<file path="config.mk">
export PLATFORM = ihp-sg13g2
export DESIGN_NAME = mem_arbiter
export DESIGN_NICKNAME = d
export VERILOG_FILES = /design/src/rtl/mem_arbiter.sv
export SDC_FILE = /design/constraint.sdc
export NUM_CORES = 1
export LEC_CHECK = 0
export ABC_CLOCK_PERIOD_IN_PS = 1200
export BUFFER_PORTS_ARGS = -buffer_cell sg13g2_buf_2
export CORE_ASPECT_RATIO = 1.75
export CORE_MARGIN = 35
export CORE_UTILIZATION = 50
export DETAILED_ROUTE_END_ITERATION = 10
export GPL_TIMING_DRIVEN = 1
export PLACE_DENSITY = 0.85
export SYNTH_ARGS = -nofsm -noshare
export SYNTH_HDL_FRONTEND = slang
export SYNTH_SLANG_ARGS = --single-unit
export TNS_END_PERCENT = 10
</file>
<file path="constraint.sdc">
create_clock -name clk -period 1.2 [get_ports clk]
set_clock_uncertainty 0.05 [all_clocks]
set_input_delay 0.06 -clock clk [delete_from_list [all_inputs] [get_ports clk]]
set_output_delay 0.06 -clock clk [all_outputs]
set_load 0.02 [all_outputs]
</file>
<file path="src/rtl/mem_arbiter.sv">
// -----------------------------------------------------------------------------
// mem_arbiter
//
// Two-port round-robin arbiter in front of a single memory with a ready/busy
// handshake. Port 0 is the instruction-fetch requester and port 1 the data
// requester. One transfer runs at a time through IDLE -> ISSUE -> WAIT -> DONE.
// The winner's ack is a one-cycle pulse in DONE. A WAIT phase that outlasts
// TIMEOUT cycles ends the transfer with err=1 and rd_data=0.
//
// Ports
//   clk, rst_n              rising-edge clock, asynchronous active-low reset
//   pN_req                  request, held high until acknowledged (N = 0, 1)
//   pN_w                    1 = write, 0 = read
//   pN_addr, pN_wdata       address and write data of requester N
//   pN_ack                  one-cycle completion pulse for requester N
//   rd_data, err            shared result, valid while any ack is high
//   mem_addr, mem_w,        registered memory command, held from grant to the
//   mem_wdata               end of DONE and kept in IDLE
//   mem_rdata               memory read data
//   memory_ready            1 = idle or complete, 0 = busy
//   busy                    high in every state except IDLE
//   grant                   index of the current or last granted port
// -----------------------------------------------------------------------------
module mem_arbiter #(
   parameter int AW      = 16,
   parameter int DW      = 16,
   parameter int TIMEOUT = 255
) (
   input  logic          clk,
   input  logic          rst_n,
   input  logic          p0_req,
   input  logic          p0_w,
   input  logic [AW-1:0] p0_addr,
   input  logic [DW-1:0] p0_wdata,
   output logic          p0_ack,
   input  logic          p1_req,
   input  logic          p1_w,
   input  logic [AW-1:0] p1_addr,
   input  logic [DW-1:0] p1_wdata,
   output logic          p1_ack,
   output logic [DW-1:0] rd_data,
   output logic          err,
   output logic [AW-1:0] mem_addr,
   output logic          mem_w,
   output logic [DW-1:0] mem_wdata,
   input  logic [DW-1:0] mem_rdata,
   input  logic          memory_ready,
   output logic          busy,
   output logic          grant
);

   localparam logic [1:0] S_IDLE  = 2'd0;
   localparam logic [1:0] S_ISSUE = 2'd1;
   localparam logic [1:0] S_WAIT  = 2'd2;
   localparam logic [1:0] S_DONE  = 2'd3;

   // The counter holds the number of WAIT samples already seen with
   // memory_ready low, so its largest value is TIMEOUT-1.
   localparam int            CW       = (TIMEOUT > 1) ? $clog2(TIMEOUT) : 1;
   localparam logic [CW-1:0] CNT_LAST = CW'(TIMEOUT - 1);

   logic [1:0]    state_q, state_d;
   logic [AW-1:0] addr_q, addr_d;
   logic          w_q, w_d;
   logic [DW-1:0] wdata_q, wdata_d;
   logic [DW-1:0] rd_q, rd_d;
   logic          err_q, err_d;
   logic          ack0_q, ack0_d;
   logic          ack1_q, ack1_d;
   logic          grant_q, grant_d;
   logic          last_q, last_d;
   logic [CW-1:0] cnt_q, cnt_d;
   logic          win;

   // Round-robin choice: a lone requester wins outright; with both requesting
   // the port that did not win last time goes first.
   always_comb begin
      if (p0_req && p1_req) begin
         win = ~last_q;
      end else begin
         win = p1_req;
      end
   end

   always_comb begin
      // NOTE: every _d starts from its _q (acks from 0) so that no path through
      //       the case leaves a variable unassigned and infers a latch.
      state_d = state_q;
      addr_d  = addr_q;
      w_d     = w_q;
      wdata_d = wdata_q;
      rd_d    = rd_q;
      err_d   = err_q;
      ack0_d  = 1'b0;
      ack1_d  = 1'b0;
      grant_d = grant_q;
      last_d  = last_q;
      cnt_d   = cnt_q;

      case (state_q)
         S_IDLE: begin
            if (p0_req || p1_req) begin
               grant_d = win;
               last_d  = win;
               addr_d  = win ? p1_addr  : p0_addr;
               w_d     = win ? p1_w     : p0_w;
               wdata_d = win ? p1_wdata : p0_wdata;
               state_d = S_ISSUE;
            end
         end

         // memory_ready is deliberately not looked at here: the memory needs
         // one edge to see the new address before its status means anything.
         S_ISSUE: begin
            cnt_d   = '0;
            state_d = S_WAIT;
         end

         S_WAIT: begin
            if (memory_ready) begin
               if (!w_q) begin
                  rd_d = mem_rdata;
               end
               err_d   = 1'b0;
               ack0_d  = ~grant_q;
               ack1_d  = grant_q;
               state_d = S_DONE;
            end else if (cnt_q == CNT_LAST) begin
               err_d   = 1'b1;
               rd_d    = '0;
               ack0_d  = ~grant_q;
               ack1_d  = grant_q;
               state_d = S_DONE;
            end else begin
               cnt_d = cnt_q + 1'b1;
            end
         end

         S_DONE: begin
            state_d = S_IDLE;
         end

         default: begin
            state_d = S_IDLE;
         end
      endcase
   end

   // NOTE: state registers use non-blocking assignments so every register
   //       samples the pre-edge values, independent of statement order.
   always_ff @(posedge clk or negedge rst_n) begin
      if (!rst_n) begin
         state_q <= S_IDLE;
         addr_q  <= '0;
         w_q     <= 1'b0;
         wdata_q <= '0;
         rd_q    <= '0;
         err_q   <= 1'b0;
         ack0_q  <= 1'b0;
         ack1_q  <= 1'b0;
         grant_q <= 1'b0;
         last_q  <= 1'b1;   // port 0 is preferred on the first contended grant
         cnt_q   <= '0;
      end else begin
         state_q <= state_d;
         addr_q  <= addr_d;
         w_q     <= w_d;
         wdata_q <= wdata_d;
         rd_q    <= rd_d;
         err_q   <= err_d;
         ack0_q  <= ack0_d;
         ack1_q  <= ack1_d;
         grant_q <= grant_d;
         last_q  <= last_d;
         cnt_q   <= cnt_d;
      end
   end

   assign p0_ack    = ack0_q;
   assign p1_ack    = ack1_q;
   assign rd_data   = rd_q;
   assign err       = err_q;
   assign mem_addr  = addr_q;
   assign mem_w     = w_q;
   assign mem_wdata = wdata_q;
   assign grant     = grant_q;
   assign busy      = (state_q != S_IDLE);

endmodule

</file>
==> impl_metrics.ini, run 1 <==
[sta]
min_period_ns = 1.24
period_share_pct = 103
setup_viol = 7
hold_ws_ns = 0.0375
achievable_frequency_ghz = 0.805
timing.final.hold_violations = 0
slew_headroom_pct = 89.4
grt_setup_unrepaired = true
drv_fanout = 1
worstMarginPinSlew_ns = 0.266
post-route-worst-setup-slack_ns = -0.0415
finalSetupTns_ns = -0.170
final_max_slew_viol_count = 0

[pwr]
power.total_mw = 9.89
static-leakage-power_nw = 229
power.ir.vdd_worst_uv = 15400
power.density_cell_area_nw_per_um2 = 1100

[placed_design]
numPlacedInstances = 533
buffer_ports.inserted = 140
detailed_place_hpwl_mm = 13.8
routabilityCongestion = 0.611

[global_routing]
grt.overflow.total = 0
initial_antenna_violation_count = 0
first_global_vias = 4055
grt_max_degree = 17
grt_pass1_wl_mm = 33.5
track_usage_pct = 9.92

[critical_path]
timing.critical_path.required_ns = 1.36
endpoint_kind = flop
data_arrival_time_of_the_worst_path_ns = 1.40
crit_path_top_delay_cell = dfrbpq_1
crit_path_start_kind = flop
max_stage_delay_on_crit_path_ns = 0.21
crit_path_max_fanout = 7
crit_path_cell_trace = nor2_1 > and3_2 > buf_2 > buf_1 > a22oi_1 > nand2_1
crit_type = reg -> reg

[route]
drc = 0
routedWlPerCell_um = 38.9
detail_route.vias_per_cell = 6.85
drt.antenna.violating_nets = 0
first_pass_iters = 5
dr.first_iter.drc_count = 544
drt-total-wl_mm = 24.8
route.vias.total = 4374

[min_path]
worstHoldPathType = in -> reg

[status]
status = finished with violations
violated_checks = max-fanout violations, negative setup slack

[final_layout]
most-common-layout-cells = buf_2, nand2_1, dlygate4sd3_1
layout-drive-gt1-share_pct = 28.6
antenna_cells = 0
mostFrequentLayoutCell = buf_2
final_cells = 639
finish.net_count = 728
areaGrowthSynthToFinish_pct = 56.9
utilization_pct = 82.2

[floorplanning]
die_area_um2 = 32000
num_rows = 36
die_height_um = 212
floorplan.initialDensity_pct = 52.4
fp.coreArea_um2 = 11000
num_io_pins = 141
dieWidth_um = 151
well_tap_count = 0

[clock_tree]
cts_buffer_depth = 2
path_clk_slew_ns = 0.04
htree_num_levels = 4
root_buffer_cell = buf_4
cts-buffers-inserted = 17
cts_tree = done
worstSkewPairLatency_ns = 0.33
cts.sinks = 64

[yosys]
synth_cell_type_count = 23
synth_cells = 360
syn-mean-instance-area_um2 = 16.0
proportion_of_synthesized_chip_area_in_sequential_cells_pct = 54.5
synth.ff_latch_count = 64
synth.net_count = 447
yosysWarningCount = 1
netlist_area_um2 = 5750

[run]
cap_violations = 0
==> cell usage after synthesis <==
cell type / instances / share of area, %
nand2b_1: 21 / 3.3
nor4_2: 1 / 0.38
o21ai_1: 44 / 6.9
inv_1: 20 / 1.9
nand3_1: 4 / 0.63
or2_1: 3 / 0.47
a21oi_1: 5 / 0.79
dfrbpq_1: 64 / 55
buf_1: 19 / 2.4
buf_8: 1 / 0.41
nor3_1: 4 / 0.63
or4_1: 2 / 0.51
buf_16: 1 / 0.79
and2_1: 2 / 0.32
nor2_1: 7 / 0.88
xor2_1: 1 / 0.25
a21o_1: 4 / 0.88
a22oi_1: 52 / 9.8
and3_1: 3 / 0.66
nand2_1: 89 / 11
nor4_1: 6 / 1.1
nor2b_1: 1 / 0.16
buf_2: 6 / 0.95
==> power by group <==
| part | internal [mW] | switching, mW |
|---|---|---|
| Combinational | 1.40 | 2.27 |
| Clock | 1.00 | 0.655 |
| Sequential | 4.05 | 0.510 |
| Total | 6.45 | 3.44 |
==> layer usage <==
metal	GRT usage (%)	vias to the layer above	part of all wire, %	routed length [um]
Metal1	-	1855	-	-
Metal3	15.3	413	43	10600
Metal5	0	-	0.12	30
Metal2	24.4	2097	45	11300
Metal4	0.898	9	12	2880
==> stage by stage <==
step                setup slack, ns  area, um2
floorplan                     0.140       5750
global placement             0.0788       7220
detailed placement           0.0650       7220
CTS                          0.0332       8910
global route                -0.0748       9020
finish                      -0.0415       9020
==> worst max-delay path, delay by kind of cell, from the launching register on <==
family | cells | cell delay, ns
flip-flops | 1 | 0.21
AO/OA/AOI/OAI | 1 | 0.16
AND/OR/NAND/NOR | 3 | 0.41
buffers and inverters | 2 | 0.28
==> sequential cells by signal, summed over array words and instances (netlist names) <==
register and cells:
mem_addr 16, mem_w 1, last_q 1, cnt_q 8
mem_wdata 16, grant 1, rd_data 16, err 1
p0_ack 1, state_q 2, p1_ack 1
==> final timing paths <==
kind | slack [ns] | end | from | cells after the start
max | -0.04 | mem_wdata[13]$_DFFE_PN0P_ | state_q[1]$_DFFE_PN0P_ | 6
min | 0.04 | rd_data[5]$_DFFE_PN0P_ | mem_rdata[5] | 5
max reg2reg | -0.04 | mem_wdata[13]$_DFFE_PN0P_ | state_q[1]$_DFFE_PN0P_ | 6
min reg2reg | 0.25 | mem_addr[13]$_DFFE_PN0P_ | mem_addr[13]$_DFFE_PN0P_ | 2
max in group asynchronous | 0.30 | mem_addr[2]$_DFFE_PN0P_ | rst_n | 4
min in group asynchronous | 0.29 | last_q$_DFFE_PN1P_ | rst_n | 2
==> cell families after synthesis <==
kind of cell | synth area share [%]
compound gates | 18.4
buf+inv | 6.44
flops | 54.5
xor+xnor | 0.253
simple gates | 20.3
==> area by class of cell <==
class | count | area (um2)
repair buffers | 289 | 3120
multi-input cells | 249 | 2260
flip-flops and latches | 64 | 3140
clock buffers | 17 | 392
fillers | 322 | 1950
inverters | 20 | 109
==> timing repair <==
action                                  CTS  global route
gates resized for setup                   0            15
endpoints found under the setup margin    0            46
setup buffers                             0             9
hold buffers                             80             0
hold endpoints to repair                 50             0
(Power assumes the default switching activity.)
==> inputs of run 2 (changes only) <==
==> config.mk (replaced) <==
export PLATFORM = ihp-sg13g2
export DESIGN_NAME = mem_arbiter
export DESIGN_NICKNAME = d
export VERILOG_FILES = /design/src/rtl/mem_arbiter.sv
export SDC_FILE = /design/constraint.sdc
export NUM_CORES = 1
export LEC_CHECK = 0
export ABC_AREA = 1
export ABC_CLOCK_PERIOD_IN_PS = 1200
export CORE_ASPECT_RATIO = 1.75
export CORE_MARGIN = 35
export CORE_UTILIZATION = 61
export DETAILED_ROUTE_END_ITERATION = 10
export DONT_BUFFER_PORTS = 1
export GPL_TIMING_DRIVEN = 1
export PLACE_DENSITY = 0.84
export SYNTH_ARGS = -nofsm -noshare
export SYNTH_HDL_FRONTEND = slang
export SYNTH_SLANG_ARGS = --single-unit
export TNS_END_PERCENT = 10
==> run 2 against run 1 <==
  * The flow still finishes with violations (max-fanout violations, negative setup slack)
  * Worst hold slack better by 0.10 ns
  * Non-clock buffer count fell by 168
  * Maximum frequency decreased by 2.8%
  * Critical path depth is the same
  * Critical endpoint is now mem_addr[2]$_DFFE_PN0P_
  * Highest routed layer unchanged
==> impl_metrics.ini, run 2 <==
[sta]
timing.final.hold_violations = 0
setup_viol = 19
achievable_frequency_ghz = 0.783
min_period_ns = 1.28
drv_fanout = 2
finalSetupTns_ns = -0.625
worstMarginPinSlew_ns = 0.355
slew_headroom_pct = 85.9
post-route-worst-setup-slack_ns = -0.0778
period_share_pct = 106
final_max_slew_viol_count = 0

[global_routing]
metal4_resource_use_gr_pct = 1.44
grt.metal2_usage_pct = 25.2
use_metal3_pct = 12.1
grt_max_degree = 65
grt_pass1_wl_mm = 26.7
initial_antenna_violation_count = 0
grt.overflow.total = 0
track_usage_pct = 9.34
grt.busiest_layer = Metal2
first_global_vias = 2960

[yosys]
yosysWarningCount = 1
synth_cell_type_count = 20
proportion_of_synthesized_chip_area_in_sequential_cells_pct = 58.1
syn-mean-instance-area_um2 = 15.8
synth_cells = 341
netlist_area_um2 = 5400
synth.net_count = 428
ys_dominant_reg_cell = dfrbpq_1
synth.ff_latch_count = 64
post-synth-top-area-fraction_pct = 58.1
synth_area_leader_cell = dfrbpq_1
yosys.cell_count.top_type = nand2_1
synth.cells.most_frequent = nand2_1, dfrbpq_1, nand3_1
synth_area_leaders = dfrbpq_1, nand2_1, nand3_1

[clock_tree]
cts.sinks = 64
cts_buffer_depth = 2
cts_tree = done
root_buffer_cell = buf_4
htree_num_levels = 4
worstSkewPairLatency_ns = 0.33
cts-buffers-inserted = 17
path_clk_slew_ns = 0.03

[critical_path]
crit_type = reg -> reg
timing.critical_path.required_ns = 1.35
crit_path_start_kind = flop
worstRegToRegCells = 6
endpoint_kind = flop
data_arrival_time_of_the_worst_path_ns = 1.42
crit_path_max_fanout = 8

[run]
cap_violations = 0

[floorplanning]
well_tap_count = 0
floorplan.initialDensity_pct = 62.8
dieWidth_um = 141
die_height_um = 194
num_io_pins = 141
die_area_um2 = 27400
fp.coreArea_um2 = 8590
num_rows = 32

[final_layout]
mostFrequentLayoutCell = nand2_1
antenna_cells = 0
areaGrowthSynthToFinish_pct = 36.5
finish.net_count = 551
fin_area_um2 = 7370
most-common-layout-cells = nand2_1, dlygate4sd3_1, dfrbpq_1
layout-drive-gt1-share_pct = 11.0

[route]
detail_route.vias_per_cell = 7.33
route.vias.total = 3387
drt-total-wl_mm = 20.6
drc = 0
routedWlPerCell_um = 44.6
dr.first_iter.drc_count = 463
first_pass_iters = 5
drt.antenna.violating_nets = 0

[placed_design]
buffer_ports.inserted = 0
detailed_place_hpwl_mm = 11.1
routabilityCongestion = 0.578
dpl-instance-area_um2 = 5390

[status]
status = finished with violations
violated_checks = max-fanout violations, negative setup slack

[min_path]
worstHoldPathType = in -> reg
min_delay_path_depth = 3

[pwr]
power.total_mw = 8.79
power.ir.vdd_worst_uv = 17200
static-leakage-power_nw = 164
power.density_cell_area_nw_per_um2 = 1190
[run 2: cell types whose count changed after synthesis, moves of 4 or more]
cell / change
a22oi_1: -47
buf_1: -13
nand2_1: +54
nand2b_1: -21
nand3_1: +31
nor2b_1: +4
nor4_1: -6
o21ai_1: -16
[run 2: final timing paths]
kind                                   startpoint                       end  slack, ns
hold reg to reg              cnt_q[0]$_DFFE_PN0P_      cnt_q[0]$_DFFE_PN0P_       0.26
max in group asynchronous                   rst_n   rd_data[12]$_DFFE_PN0P_       0.66
setup / recovery           state_q[1]$_DFFE_PN0P_   mem_addr[2]$_DFFE_PN0P_      -0.08
min in group asynchronous                   rst_n  mem_wdata[3]$_DFFE_PN0P_       0.36
setup reg to reg           state_q[1]$_DFFE_PN0P_   mem_addr[2]$_DFFE_PN0P_      -0.08
hold / removal                             p1_req    state_q[0]$_DFFE_PN0P_       0.14
[run 2: logic make-up after synthesis]
family | share of synthesized area [%]
compound gates | 6.52
buf+inv | 6.22
flops | 58.1
simple gates | 29.2
[run 2: power breakdown]
group / internal, mW / total, mW / switching (mW)
Clock: 1.00 / 1.65 / 0.645
Sequential: 4.18 / 5.24 / 1.06
Combinational: 0.743 / 1.90 / 1.16
Total: 5.93 / 8.79 / 2.86
[run 2: metrics by stage]
step	setup WS, ns	hold WS, ns	std cells	utilization, %
finish	-0.0778	0.139	462	85.8
global route	-0.0922	0.116	462	85.8
global placement	0.0939	0.108	349	62.7
floorplan	0.257	0.107	341	-
detailed placement	0.0659	0.106	349	62.7
CTS	0.0490	-0.192	452	83.6
[run 2: critical path, stage by stage, from the launching register on]
cell	delay, ns
dfrbpq_1	0.20
nor2_2	0.11
o21ai_1	0.21
buf_1	0.20
buf_1	0.18
nand2_1	0.07
nand3_1	0.12
[run 2: final cells by class]
class / count / area, um2
Sequential cell: 64 / 3140
Timing Repair Buffer: 121 / 1770
Clock buffer: 17 / 392
Multi-Input combinational cell: 239 / 1950
Fill cell: 222 / 1220
Inverter: 21 / 123
[run 2: layer usage]
metal	vias to the layer above	routed length (um)	share of wire, %
Metal5	-	72	0.35
Metal4	17	3120	15
Metal3	366	7610	37
Metal2	1618	9800	48
Metal1	1386	-	-
[run 2: what timing repair did]
item | in CTS | in global routing
hold buffers | 86 | 2
setup endpoints to repair | 0 | 49
endpoints found under the hold margin | 118 | 64
setup buffers | 0 | 5
gates resized for setup | 0 | 25
